--- src/rtl/vfd_pkg.sv ---
// Shared constants and FSM encoding for the MN15439A grid refresh path.
package vfd_pkg;

  localparam int GRID_COUNT_MN15439A = 52;
  localparam int BITS_PER_GRID       = 288;
  localparam int GRID_PERIOD_12M     = 3840;
  localparam int GN_W                = 6;
  localparam int PERIOD_CNT_W        = 12;
  localparam int SKIP_W              = 8;

  typedef enum logic [2:0] {
    ST_IDLE  = 3'd0,
    ST_BLANK = 3'd1,
    ST_LATCH = 3'd2,
    ST_TAIL  = 3'd3,
    ST_SHIFT = 3'd4,
    ST_WAIT  = 3'd5
  } grid_seq_state_t;

endpackage

--- src/rtl/vfd_period_timer.sv ---
// Grid period counter: runs 0..GRID_PERIOD-1 while enabled, parked at 0 otherwise.
module vfd_period_timer
  import vfd_pkg::*;
#(
  parameter int GRID_PERIOD = GRID_PERIOD_12M,
  parameter int CNT_W       = PERIOD_CNT_W
) (
  input  logic             CLK,
  input  logic             RST,
  input  logic             run,
  output logic             tick,
  output logic [CNT_W-1:0] cnt
);

  localparam logic [CNT_W-1:0] LAST = CNT_W'(GRID_PERIOD - 1);

  assign tick = (cnt == LAST);

  always_ff @(posedge CLK) begin
    if (RST || !run) begin
      cnt <= '0;
    end else if (tick) begin
      cnt <= '0;
    end else begin
      cnt <= cnt + 1'b1;
    end
  end

endmodule

--- src/rtl/vfd_grid_sequencer.sv ---
// Per-grid refresh sequencer: BLK/LAT pulses, grid number and the SCE shift window,
// with whole periods skipped while the host is writing GRAM.
module vfd_grid_sequencer
  import vfd_pkg::*;
#(
  parameter int GRID_COUNT    = GRID_COUNT_MN15439A,
  parameter int GRID_PERIOD   = GRID_PERIOD_12M,
  parameter int LAT_WIDTH     = 5,
  parameter int BLK_TAIL      = 1,
  parameter int BITS_PER_GRID = vfd_pkg::BITS_PER_GRID
) (
  input  logic              CLK,
  input  logic              RST,
  input  logic              EN,
  input  logic              HOST_BUSY,
  output logic [GN_W-1:0]   GN,
  output logic              BLK,
  output logic              LAT,
  output logic              SCE,
  output logic              FRAME_SYNC,
  output logic [SKIP_W-1:0] SKIP_CNT
);

  if (GRID_PERIOD < 1 + LAT_WIDTH + BLK_TAIL + BITS_PER_GRID + 1) begin : g_period_check
    $error("vfd_grid_sequencer: GRID_PERIOD too short for one grid transfer");
  end
  if (LAT_WIDTH < 1 || BLK_TAIL < 1) begin : g_width_check
    $error("vfd_grid_sequencer: LAT_WIDTH and BLK_TAIL must be at least 1");
  end

  // Phase boundaries are positions of the period counter, which is 0 on entry to BLANK.
  localparam logic [PERIOD_CNT_W-1:0] LATCH_END = PERIOD_CNT_W'(LAT_WIDTH);
  localparam logic [PERIOD_CNT_W-1:0] TAIL_END  = PERIOD_CNT_W'(LAT_WIDTH + BLK_TAIL);
  localparam logic [PERIOD_CNT_W-1:0] SHIFT_END = PERIOD_CNT_W'(LAT_WIDTH + BLK_TAIL + BITS_PER_GRID);

  grid_seq_state_t          state;
  grid_seq_state_t          next_state;
  logic [PERIOD_CNT_W-1:0]  cnt;
  logic                     tick;
  logic                     period_start;
  logic                     gn_advance;
  logic [GN_W-1:0]          gn_next;

  vfd_period_timer #(
    .GRID_PERIOD (GRID_PERIOD),
    .CNT_W       (PERIOD_CNT_W)
  ) u_timer (
    .CLK  (CLK),
    .RST  (RST),
    .run  (state != ST_IDLE),
    .tick (tick),
    .cnt  (cnt)
  );

  always_comb begin
    period_start = 1'b0;
    next_state   = state;
    case (state)
      ST_IDLE:  period_start = EN;
      ST_BLANK: next_state = ST_LATCH;
      ST_LATCH: if (cnt == LATCH_END) next_state = ST_TAIL;
      ST_TAIL:  if (cnt == TAIL_END) next_state = ST_SHIFT;
      ST_SHIFT: if (cnt == SHIFT_END) next_state = ST_WAIT;
      ST_WAIT: begin
        if (tick) begin
          if (EN) period_start = 1'b1;
          else    next_state   = ST_IDLE;
        end
      end
      default:  next_state = ST_IDLE;
    endcase
    // A busy host turns the whole period into a silent wait.
    if (period_start) next_state = HOST_BUSY ? ST_WAIT : ST_BLANK;
  end

  assign gn_advance = (state == ST_TAIL) && (next_state == ST_SHIFT);
  assign gn_next    = (GN == GN_W'(GRID_COUNT) || GN == '0) ? GN_W'(1) : GN + 1'b1;

  // Outputs are registered from next_state so they line up with the state they describe.
  always_ff @(posedge CLK) begin
    if (RST) begin
      state      <= ST_IDLE;
      GN         <= '0;
      BLK        <= 1'b0;
      LAT        <= 1'b0;
      SCE        <= 1'b0;
      FRAME_SYNC <= 1'b0;
      SKIP_CNT   <= '0;
    end else begin
      state      <= next_state;
      BLK        <= (next_state == ST_BLANK) || (next_state == ST_LATCH) || (next_state == ST_TAIL);
      LAT        <= (next_state == ST_LATCH);
      SCE        <= (next_state == ST_SHIFT);
      FRAME_SYNC <= gn_advance && (gn_next == GN_W'(1));
      if (gn_advance) GN <= gn_next;
      if (period_start && HOST_BUSY && SKIP_CNT != '1) SKIP_CNT <= SKIP_CNT + 1'b1;
    end
  end

endmodule

--- config.mk ---
export PLATFORM = asap7
export DESIGN_NAME = vfd_grid_sequencer
export DESIGN_NICKNAME = d
export VERILOG_FILES = /design/src/rtl/vfd_pkg.sv /design/src/rtl/vfd_period_timer.sv /design/src/rtl/vfd_grid_sequencer.sv
export SDC_FILE = /design/constraint.sdc
export NUM_CORES = 1
export LEC_CHECK = 0
export ABC_AREA = 1
export BUFFER_PORTS_ARGS = -buffer_cell BUFx2_ASAP7_75t_R
export CORE_MARGIN = 1
export CORE_UTILIZATION = 59
export CORNER = TC
export DETAILED_ROUTE_END_ITERATION = 7
export HOLD_SLACK_MARGIN = 8.0
export PLACE_DENSITY = 0.88
export SLEW_MARGIN = 20
export SYNTH_ARGS = -nofsm -noshare
export SYNTH_HDL_FRONTEND = slang
export SYNTH_SLANG_ARGS = --single-unit
export TNS_END_PERCENT = 100
--- constraint.sdc ---
# times in ps, capacitances in fF
create_clock -name CLK -period 370 [get_ports CLK]
set_input_delay 18.5 -clock CLK [delete_from_list [all_inputs] [get_ports CLK]]
set_output_delay 18.5 -clock CLK [all_outputs]
set_load 2 [all_outputs]
==> key figures, run 1 <==
Global routing
  – Gr ovfl total: 0
  – Vias in the first global route: 1,837
  – Largest net degree at the start of global routing: 13
  – First-pass GRT wire length: 770 um
  – Global Route Usage Sum: 7.70%

Power
  – Power per cell area: 8340 nW/um^2
  – Peak VDD IR: 2.97 mV
  – Power consumption: 0.000270 W
  – Pleak: 29.2 nW

Drt
  – Drt first-iter violations: 30
  – Antenna-violating nets left: 0
  – DRT Pass-1 Iters: 3
  – Via/cell ratio: 6.12
  – Vias: 1,917
  – Wire per inst: 1.43 um
  – DR DRC count: 0
  – Final wirelength: 447 um

Floorplan
  – CORE AREA: 46.3 sq um
  – # rows: 25
  – # IOs: 22
  – Die extent in y: 8.93 um
  – Starting Density: 61.1%
  – Die ar.: 79.7 sq um
  – Die W: 8.93 um

Critical path
  – CP max FO: 10
  – Critical-path cell list: NOR2x2, NAND2x2, NOR2x2, AOI21x1, NOR2x2, NAND2x2, INVx6, OAI21x1, NOR2x1
  – Launch point of the worst reg-to-reg path: u_timer.cnt[0]$_SDFF_PP0_
  – Worst path max stage delay: 82 ps
  – Critical path class: flop to flop
  – Crit path max-delay family: simple AND/OR/NAND/NOR gates
  – CP bufs+invs: 1
  – CP Capture Type: flop
  – Worst R2R Path Depth: 9
  – CP max stage cell: DFFHQNx1
  – R2r endpoint: SCE$_SDFF_PP0_
  – Arrival @ worst endpoint: 377 ps
  – Reg2reg setup slack: 46 ps
  – Most frequent cell on the critical path: NOR2x2
  – Worst EP required: 423 ps
  – Startpoint Class: flop
  – Critical path depth: 9

STA
  – Smallest hold slack: 13.2 ps
  – Setup Viol. Count Final: 0
  – Fin crit period: 324 ps
  – Final worst-path cycle share: 87.6%
  – Fin Setup TNS: 0 ps
  – Worst Tran Pin Value: 95.8 ps
  – RSZ-0062 raised after global routing: no
  – Clock skew: 5.54 ps
  – Final Hold Viols: 0
  – Fin. max-slew vios: 0
  – Fmax: 3080 MHz
  – Slew headroom: 70.1%

Clock network
  – CTS tree: built
  – Cts hold-fix bufs: 4
  – H-tree depth: 2
  – Clock Latency Late Sink: 54 ps
  – Post-cts sizing count: 0
  – CTS Buf Count: 5
  – Clk sinks: 33
  – Postcts setup bufs: 0
  – Clk slew on worst S/H paths: 34 ps
  – Clock root cell: BUFx2
  – Max clock buf depth: 2

Hold path
  – Hold path startpoint: RST
  – Hold/Removal Path Class: primary input to flop
  – Hold Path Depth: 4
  – Hold Crit Endpoint: SKIP_CNT[7]$_SDFFE_PP0P_

Layout
  – Fillers: 248
  – Most frequent cells in the layout: INVx1, DFFHQNx1, BUFx2, NAND2x1, AND3x1
  – Share of cells above drive strength 1: 24.0%
  – Synth-to-Final Area Change: 14.5%
  – Layout net count: 266
  – Final Util: 70.0%
  – N_diodes: 0
  – Commonest non-fill, non-tap cell in the layout: INVx1
  – Final instance area: 32.4 sq um

Synth
  – Cell variety after synth: 22
  – Syn Inst Count: 232
  – Synth area leaders: DFFHQNx1, NAND2x1, AND3x1, OAI21x1, NAND3x1
  – Avg Cell Area, Syn: 0.122 sq um
  – Yosys top cell area share: 34.0%
  – Seq/Total Area, Yosys: 34.0%
  – Cell taking the most area after synthesis: DFFHQNx1
  – Synth Warn #: 1
  – Post-Syn Nets: 236
  – Synthesized area: 28.3 sq um
  – #FFs+latches synth: 33

Placement
  – Port bufs: 21
  – Post-DP HPWL: 340 um
  – DP Area: 31.1 sq um
  – GP Congestion: 0.516

Run status
  – Status: completed

Flow run
  – Max-cap violations: 0
## cell usage after synthesis
cell type,n
AO21x1,4
XNOR2x2,2
OA21x2,5
OR2x2,1
INVx1,39
NOR3x1,2
NAND3x1,12
BUFx3,1
DFFHQNx1,33
BUFx2,2
AND2x2,7
OAI21x1,17
NAND2x2,2
NOR2x1,21
AOI21x1,16
NOR2x2,3
AND3x1,23
NAND2x1,25
OR3x1,8
INVx6,1
XOR2x2,7
INVx2,1
## tightest hold or removal path, delay by kind of cell
kind,cells,cell delay [ps]
and+or+nand+nor,1,14
buffers and inverters,3,51
## kinds of logic after synthesis
family | Yosys count | share of synthesized area, %
simple gates | 104 | 36.8
buf+inv | 44 | 7.47
xor+xnor | 9 | 5.10
compound gates | 42 | 16.6
flops | 33 | 34.0
## through the flow
| step | cells | setup slack (ps) |
|---|---|---|
| final | 313 | 45.8 |
| after global routing | 313 | 35.3 |
| after CTS | 313 | 47.8 |
| after detailed placement | 301 | 50.6 |
| after global placement | 301 | 57.4 |
| after floorplan | 232 | 72.7 |
## how the worst max path moves through the flow
| stage | from | slack [ps] | end |
|---|---|---|---|
| 3_3_place_gp | u_timer.cnt[0]$_SDFF_PP0_ | 57 | SCE$_SDFF_PP0_ |
| 5_1_grt | u_timer.cnt[0]$_SDFF_PP0_ | 35 | SCE$_SDFF_PP0_ |
| 6_report | u_timer.cnt[0]$_SDFF_PP0_ | 46 | SCE$_SDFF_PP0_ |
| 3_5_place_dp | u_timer.cnt[0]$_SDFF_PP0_ | 51 | SCE$_SDFF_PP0_ |
| 4_1_cts | u_timer.cnt[0]$_SDFF_PP0_ | 48 | SCE$_SDFF_PP0_ |
| 2_1_floorplan | u_timer.cnt[0]$_SDFF_PP0_ | 73 | SCE$_SDFF_PP0_ |
## layer usage
metal / vias to the layer above / wire length, um / global-route usage (%)
M7: - / 0 / 0
M6: 0 / 0 / 0
M5: 0 / 14 / 2.64
M4: 19 / 40 / 3.15
M3: 82 / 217 / 15.3
M2: 1018 / 174 / 16.3
M1: 798 / - / -
## registers in the layout (all words and copies together) (netlist names)
name	count
u_timer.cnt	12
BLK	1
state	3
GN	6
LAT	1
SCE	1
FRAME_SYNC	1
SKIP_CNT	8
## layout make-up
class	count	area, sq um	area share [%]
repair buffers	26	1.91	5.89
flip-flops and latches	33	9.62	29.7
multi-input cells	155	16.6	51.1
clock buffers	6	0.802	2.47
inverters	41	1.88	5.80
clock inverters	2	0.175	0.540
well taps	50	1.46	4.50
## where the power goes
| part | internal (W) | leakage, nW | switching (W) |
|---|---|---|---|
| registers | 0.000117 | 7.25 | 0.00000721 |
| logic | 0.0000218 | 20.7 | 0.0000407 |
| clock network | 0.0000434 | 1.26 | 0.0000404 |
Note: power is estimated with default switching activity, not from simulation.
==> run 2: changes to the inputs <==
--- a/config.mk
+++ b/config.mk
@@ -12,7 +12,7 @@
 export CORNER = TC
 export DETAILED_ROUTE_END_ITERATION = 7
 export HOLD_SLACK_MARGIN = 8.0
-export PLACE_DENSITY = 0.88
+export PLACE_DENSITY_LB_ADDON = 0.15
 export SLEW_MARGIN = 20
 export SYNTH_ARGS = -nofsm -noshare
 export SYNTH_HDL_FRONTEND = slang
==> key figures, run 2 (synthesized netlist as in run 1, its figures left out) <==
Critical path
  – R2r endpoint: SCE$_SDFF_PP0_
  – Worst R2R Path Depth: 9 (unchanged)
  – Critical-path cell list: NOR2x2, NAND2x2, NOR2x2, AOI21x1, NOR2x2, NAND2x2, INVx6, OAI21x1, NOR2x1
  – Launch point of the worst reg-to-reg path: u_timer.cnt[0]$_SDFF_PP0_
  – Critical path class: flop to flop
  – CP max FO: 10 (unchanged)
  – Startpoint Class: flop
  – CP max stage cell: DFFHQNx1
  – CP bufs+invs: 1 (unchanged)
  – Worst EP required: 417 ps (-6 ps)
  – Worst path max stage delay: 81 ps (about the same)
  – Reg2reg setup slack: 46 ps (about the same)
  – CP Capture Type: flop
  – Most frequent cell on the critical path: NOR2x2
  – Arrival @ worst endpoint: 372 ps (-5 ps)
  – Crit path max-delay family: simple AND/OR/NAND/NOR gates
  – Critical path depth: 9 (unchanged)

Run status
  – Status: completed

Global routing
  – Global Route Usage Sum: 6.98% (-0.71 points)
  – First-pass GRT wire length: 713 um (-7.4%)
  – Largest net degree at the start of global routing: 13 (unchanged)
  – Vias in the first global route: 1,740 (-5.3%)
  – Gr ovfl total: 0 (unchanged)

Layout
  – Largest register FFs: 12 (unchanged)
  – Multi-input logic area: 16.6 sq um (unchanged)
  – Final Util: 68.7% (-1.3 points)
  – Fillers: 262 (+5.6%)
  – Largest registers: u_timer.cnt (12), SKIP_CNT (8), GN (6)
  – N_diodes: 0 (unchanged)
  – Commonest non-fill, non-tap cell in the layout: INVx1
  – Layout net count: 263 (-1.1%)
  – Register Area: 9.62 sq um (unchanged)
  – Most frequent cells in the layout: INVx1, DFFHQNx1, BUFx2, NAND2x1, AND3x1
  – Share of cells above drive strength 1: 23.1% (-0.88 points)
  – Final instance area: 31.8 sq um (-1.9%)
  – Biggest register: u_timer.cnt
  – Synth-to-Final Area Change: 12.4%

STA
  – Fmax: 3080 MHz (about the same)
  – RSZ-0062 raised after global routing: no
  – Clock skew: 4.05 ps (-1.48 ps)
  – Smallest hold slack: 14.0 ps (+0.795 ps)
  – Final Hold Viols: 0 (unchanged)
  – Slew headroom: 68.8% (-1.3 points)
  – Worst Tran Pin Value: 99.8 ps (+4.04 ps)
  – Setup Viol. Count Final: 0 (unchanged)
  – Fin crit period: 324 ps (+0.193 ps)
  – Final worst-path cycle share: 87.7% (about the same)
  – Fin Setup TNS: 0 ps (unchanged)
  – Fin. max-slew vios: 0 (unchanged)

Clock network
  – H-tree depth: 2 (unchanged)
  – Cts hold-fix bufs: 1 (-3)
  – Post-cts sizing count: 0 (unchanged)
  – Max clock buf depth: 2 (unchanged)
  – CTS Buf Count: 5 (unchanged)
  – Clock Latency Late Sink: 50 ps (-4 ps)
  – Clock root cell: BUFx2
  – Postcts setup bufs: 0 (unchanged)
  – Clk slew on worst S/H paths: 31 ps (-4 ps)
  – CTS tree: built
  – Clk sinks: 33 (unchanged)

Placement
  – DP Area: 31.1 sq um (unchanged)
  – GP Congestion: 0.511 (-0.97%)
  – Port bufs: 21 (unchanged)
  – Post-DP HPWL: 325 um (-4.7%)

Flow run
  – Max-cap violations: 0 (unchanged)

Floorplan
  – # IOs: 22 (unchanged)
  – # rows: 25 (unchanged)
  – Die extent in y: 8.93 um (unchanged)
  – CORE AREA: 46.3 sq um (unchanged)
  – Starting Density: 61.1% (unchanged)
  – Die ar.: 79.7 sq um (unchanged)
  – Die W: 8.93 um (unchanged)

Drt
  – Via/cell ratio: 5.85 (-4.6%)
  – DRT Pass-1 Iters: 2 (-1)
  – Drt first-iter violations: 23 (-23%)
  – DR DRC count: 0 (unchanged)
  – Antenna-violating nets left: 0 (unchanged)
  – Wire per inst: 1.33 um (-6.7%)
  – Final wirelength: 413 um (-7.6%)
  – Vias: 1,812 (-5.5%)

Hold path
  – Hold Crit Endpoint: SKIP_CNT[0]$_SDFFE_PP0P_
  – Hold/Removal Path Class: primary input to flop
  – Hold path startpoint: RST
  – Hold Path Depth: 3 (-1)

Power
  – Pleak: 28.3 nW (-3.2%)
  – Peak VDD IR: 1.74 mV (-41%)
  – Power per cell area: 7590 nW/um^2 (-8.9%)
run 2: cell count changes in the layout (fill, tap and decap cells not counted), sizes merged:
cell	before	now
BUF	32	31
INV	43	41
run 2: worst max-delay path by stage:
stage / startpoint / to
CTS: u_timer.cnt[0]$_SDFF_PP0_ / SCE$_SDFF_PP0_
finish: u_timer.cnt[0]$_SDFF_PP0_ / SCE$_SDFF_PP0_
floorplan: u_timer.cnt[0]$_SDFF_PP0_ / SCE$_SDFF_PP0_
detailed placement: u_timer.cnt[0]$_SDFF_PP0_ / SCE$_SDFF_PP0_
global placement: u_timer.cnt[0]$_SDFF_PP0_ / SCE$_SDFF_PP0_
global route: u_timer.cnt[0]$_SDFF_PP0_ / SCE$_SDFF_PP0_
run 2: area by class of cell:
class | count | area share [%]
Tap cell | 50 | 4.59
Timing Repair Buffer | 23 | 5.32
Inverter | 41 | 5.91
Sequential cell | 33 | 30.3
Clock buffer | 8 | 1.83
Multi-Input combinational cell | 155 | 52.1
run 2: routing by layer:
metal  part of all wire (%)  vias to the layer above  routed length, um  global-route usage, %
M3                       43                       63                179                   12.5
M5                      3.4                        0                 14                   2.42
M6                        0                        0                  0                      0
M1                        -                      792                  -                      -
M7                        0                        -                  0                      0
M2                       46                      943                190                   16.6
M4                      6.8                       14                 28                   2.62
run 2: power by group:
part	internal [W]	switching, W
Sequential	0.000117	0.00000736
Clock	0.0000217	0.0000338
Combinational	0.0000214	0.0000404
Total	0.000160	0.0000815
run 2: worst min-delay path, stage by stage:
cell	delay, ps
BUFx2	13
BUFx2	33
AOI21x1	14
run 2: metrics by stage:
stage	setup WS, ps	cells	power, W
after detailed placement	50.8	301	0.000191
after floorplan	72.7	232	0.000182
after global placement	56.3	301	0.000191
after CTS	46.2	310	0.000243
after global routing	32.9	310	0.000249
final	45.6	310	0.000241
==> run 3: changes to the inputs <==
--- a/config.mk
+++ b/config.mk
@@ -7,6 +7,7 @@
 export LEC_CHECK = 0
 export ABC_AREA = 1
 export BUFFER_PORTS_ARGS = -buffer_cell BUFx2_ASAP7_75t_R
+export CORE_ASPECT_RATIO = 0.75
 export CORE_MARGIN = 1
 export CORE_UTILIZATION = 59
 export CORNER = TC
==> key figures, run 3 (synthesized netlist as in run 1, its figures left out) <==
Critical path
  – Worst EP required: 418 ps (about the same)
  – Crit path from: u_timer.cnt[0]$_SDFF_PP0_
  – CP max FO: 10 (unchanged)
  – Arrival @ worst endpoint: 371 ps (about the same)
  – Reg2reg setup slack: 47 ps (about the same)
  – CP bufs+invs: 1 (unchanged)
  – Critical-path cell list: NOR2x2, NAND2x2, NOR2x2, AOI21x1, NOR2x2, NAND2x2, INVx6, OAI21x1, NOR2x1
  – Most frequent cell on the critical path: NOR2x2
  – Startpoint Class: flop
  – CP Capture Type: flop
  – R2r endpoint: SCE$_SDFF_PP0_
  – Critical path depth: 9 (unchanged)
  – Critical path class: flop to flop
  – Crit path max-delay family: simple AND/OR/NAND/NOR gates
  – Worst path max stage delay: 80 ps (about the same)
  – CP max stage cell: DFFHQNx1
  – Worst R2R Path Depth: 9 (unchanged)
  – Launch point of the worst reg-to-reg path: u_timer.cnt[0]$_SDFF_PP0_
  – Critical path endpoint: SCE$_SDFF_PP0_

Power
  – Power consumption: 0.000241 W (-0.20%)
  – Peak VDD IR: 2.96 mV (+70%)
  – Pleak: 28.3 nW (unchanged)
  – Power per cell area: 7640 nW/um^2 (+0.63%)

STA
  – Worst Tran Pin Value: 103 ps (+3.35 ps)
  – Fin Setup TNS: 0 ps (unchanged)
  – Fin. max-slew vios: 0 (unchanged)
  – Final Hold Viols: 0 (unchanged)
  – Setup Viol. Count Final: 0 (unchanged)
  – Fmax: 3090 MHz (+0.28%)
  – Clock skew: 3.91 ps (-0.145 ps)
  – RSZ-0062 raised after global routing: no
  – Fin crit period: 323 ps (-0.913 ps)
  – Slew headroom: 67.8% (-1.0 points)
  – Final worst-path cycle share: 87.4% (-0.25 points)
  – Smallest hold slack: 10.7 ps (-3.33 ps)
  – Final WS setup: 46.5 ps (+0.913 ps)

Flow run
  – Max-cap violations: 0 (unchanged)

Clock network
  – Max clock buf depth: 2 (unchanged)
  – Clk slew on worst S/H paths: 30 ps (about the same)
  – Postcts setup bufs: 0 (unchanged)
  – Clock root cell: BUFx2
  – H-tree depth: 2 (unchanged)
  – Clk sinks: 33 (unchanged)
  – Clock Latency Late Sink: 51 ps (about the same)
  – CTS Buf Count: 5 (unchanged)
  – CTS tree: built
  – Post-cts sizing count: 0 (unchanged)

Global routing
  – First-pass GRT wire length: 708 um (-0.70%)
  – Gr ovfl total: 0 (unchanged)
  – Global Route Usage Sum: 6.75% (-0.23 points)
  – Vias in the first global route: 1,667 (-4.2%)
  – Largest net degree at the start of global routing: 13 (unchanged)

Floorplan
  – Die ar.: 80.0 sq um (+0.38%)
  – Die W: 10.0 um (+12%)
  – # rows: 21 (-16%)
  – CORE AREA: 45.0 sq um (-2.8%)
  – Die extent in y: 8.00 um (-10%)
  – # IOs: 22 (unchanged)
  – Starting Density: 62.9% (+1.7 points)

Layout
  – Commonest non-fill, non-tap cell in the layout: INVx1
  – Final instance area: 31.5 sq um (-0.83%)
  – Share of cells above drive strength 1: 22.8% (-0.30 points)
  – N_diodes: 0 (unchanged)
  – Layout net count: 263 (unchanged)
  – Biggest register: u_timer.cnt
  – Largest registers: u_timer.cnt (12), SKIP_CNT (8), GN (6)
  – Most frequent cells in the layout: INVx1, DFFHQNx1, BUFx2, NAND2x1, AND3x1
  – Fillers: 244 (-6.9%)
  – Largest register FFs: 12 (unchanged)
  – Synth-to-Final Area Change: 11.4%

Drt
  – Wire per inst: 1.37 um (+2.5%)
  – Final wirelength: 411 um (-0.48%)
  – Drt first-iter violations: 22 (-4.3%)
  – Via/cell ratio: 6.23 (+6.5%)
  – DRT Pass-1 Iters: 3 (+1)
  – DR DRC count: 0 (unchanged)
  – Vias: 1,874 (+3.4%)
  – Antenna-violating nets left: 0 (unchanged)

Placement
  – Port bufs: 21 (unchanged)
  – Post-DP HPWL: 332 um (+2.4%)
  – DP Area: 30.9 sq um (-0.75%)
  – Placement Setup Slack: 49.7 ps (-1.11 ps)
  – GP Congestion: 0.507 (-0.71%)

Hold path
  – Hold/Removal Path Class: primary input to flop

Run status
  – Status: completed
## run 3: per-layer routing
metal	global-route usage, %	vias to the layer above	wire length, um
M7	0	-	0
M6	0	0	0
M5	2.30	0	9
M4	3.46	14	51
M3	10.2	88	166
M2	17.7	980	182
M1	-	792	-
## run 3: timing repair
item,4_1_cts,5_1_grt
hold buffers,1,0
setup endpoints to repair,0,0
hold endpoints to repair,9,0
## run 3: through the flow
step | cells | utilization [%]
floorplan | 232 | -
global placement | 293 | 68.7
detailed placement | 293 | 68.7
CTS | 301 | 70.1
global route | 301 | 70.1
finish | 301 | 70.1
## run 3: final cells by class
type	count	area, sq um	area share (%)
clock buffer	7	0.554	1.76
inverter	41	1.88	5.96
multi-input combinational	155	16.6	52.5
timing repair buffer	23	1.69	5.36
sequential	33	9.62	30.5
tap	42	1.22	3.88
## run 3: report_power, final
| group | leakage, nW | internal, W | switching (W) |
|---|---|---|---|
| Clock | 0.546 | 0.0000213 | 0.0000337 |
| Combinational | 20.5 | 0.0000214 | 0.0000406 |
| Sequential | 7.25 | 0.000117 | 0.00000715 |
| Total | 28.3 | 0.000160 | 0.0000814 |
## run 3: how the worst min path moves through the flow
stage,start,depth (start not counted),slack (ps),endpoint
global placement,RST,2,55,SKIP_CNT[1]$_SDFFE_PP0P_
global route,RST,3,11,SKIP_CNT[2]$_SDFFE_PP0P_
floorplan,RST,2,35,state[1]$_SDFF_PP0_
CTS,RST,3,10,SKIP_CNT[0]$_SDFFE_PP0P_
finish,RST,3,11,SKIP_CNT[2]$_SDFFE_PP0P_
detailed placement,RST,2,55,SKIP_CNT[0]$_SDFFE_PP0P_
## run 3: worst reg2reg max path: stages, from the launching register on
cell and delay [ps]:
DFFHQNx1 80, NOR2x2 27, NAND2x2 24, NOR2x2 22, AOI21x1 32, NOR2x2 28
NAND2x2 45, INVx6 26, OAI21x1 23, NOR2x1 14
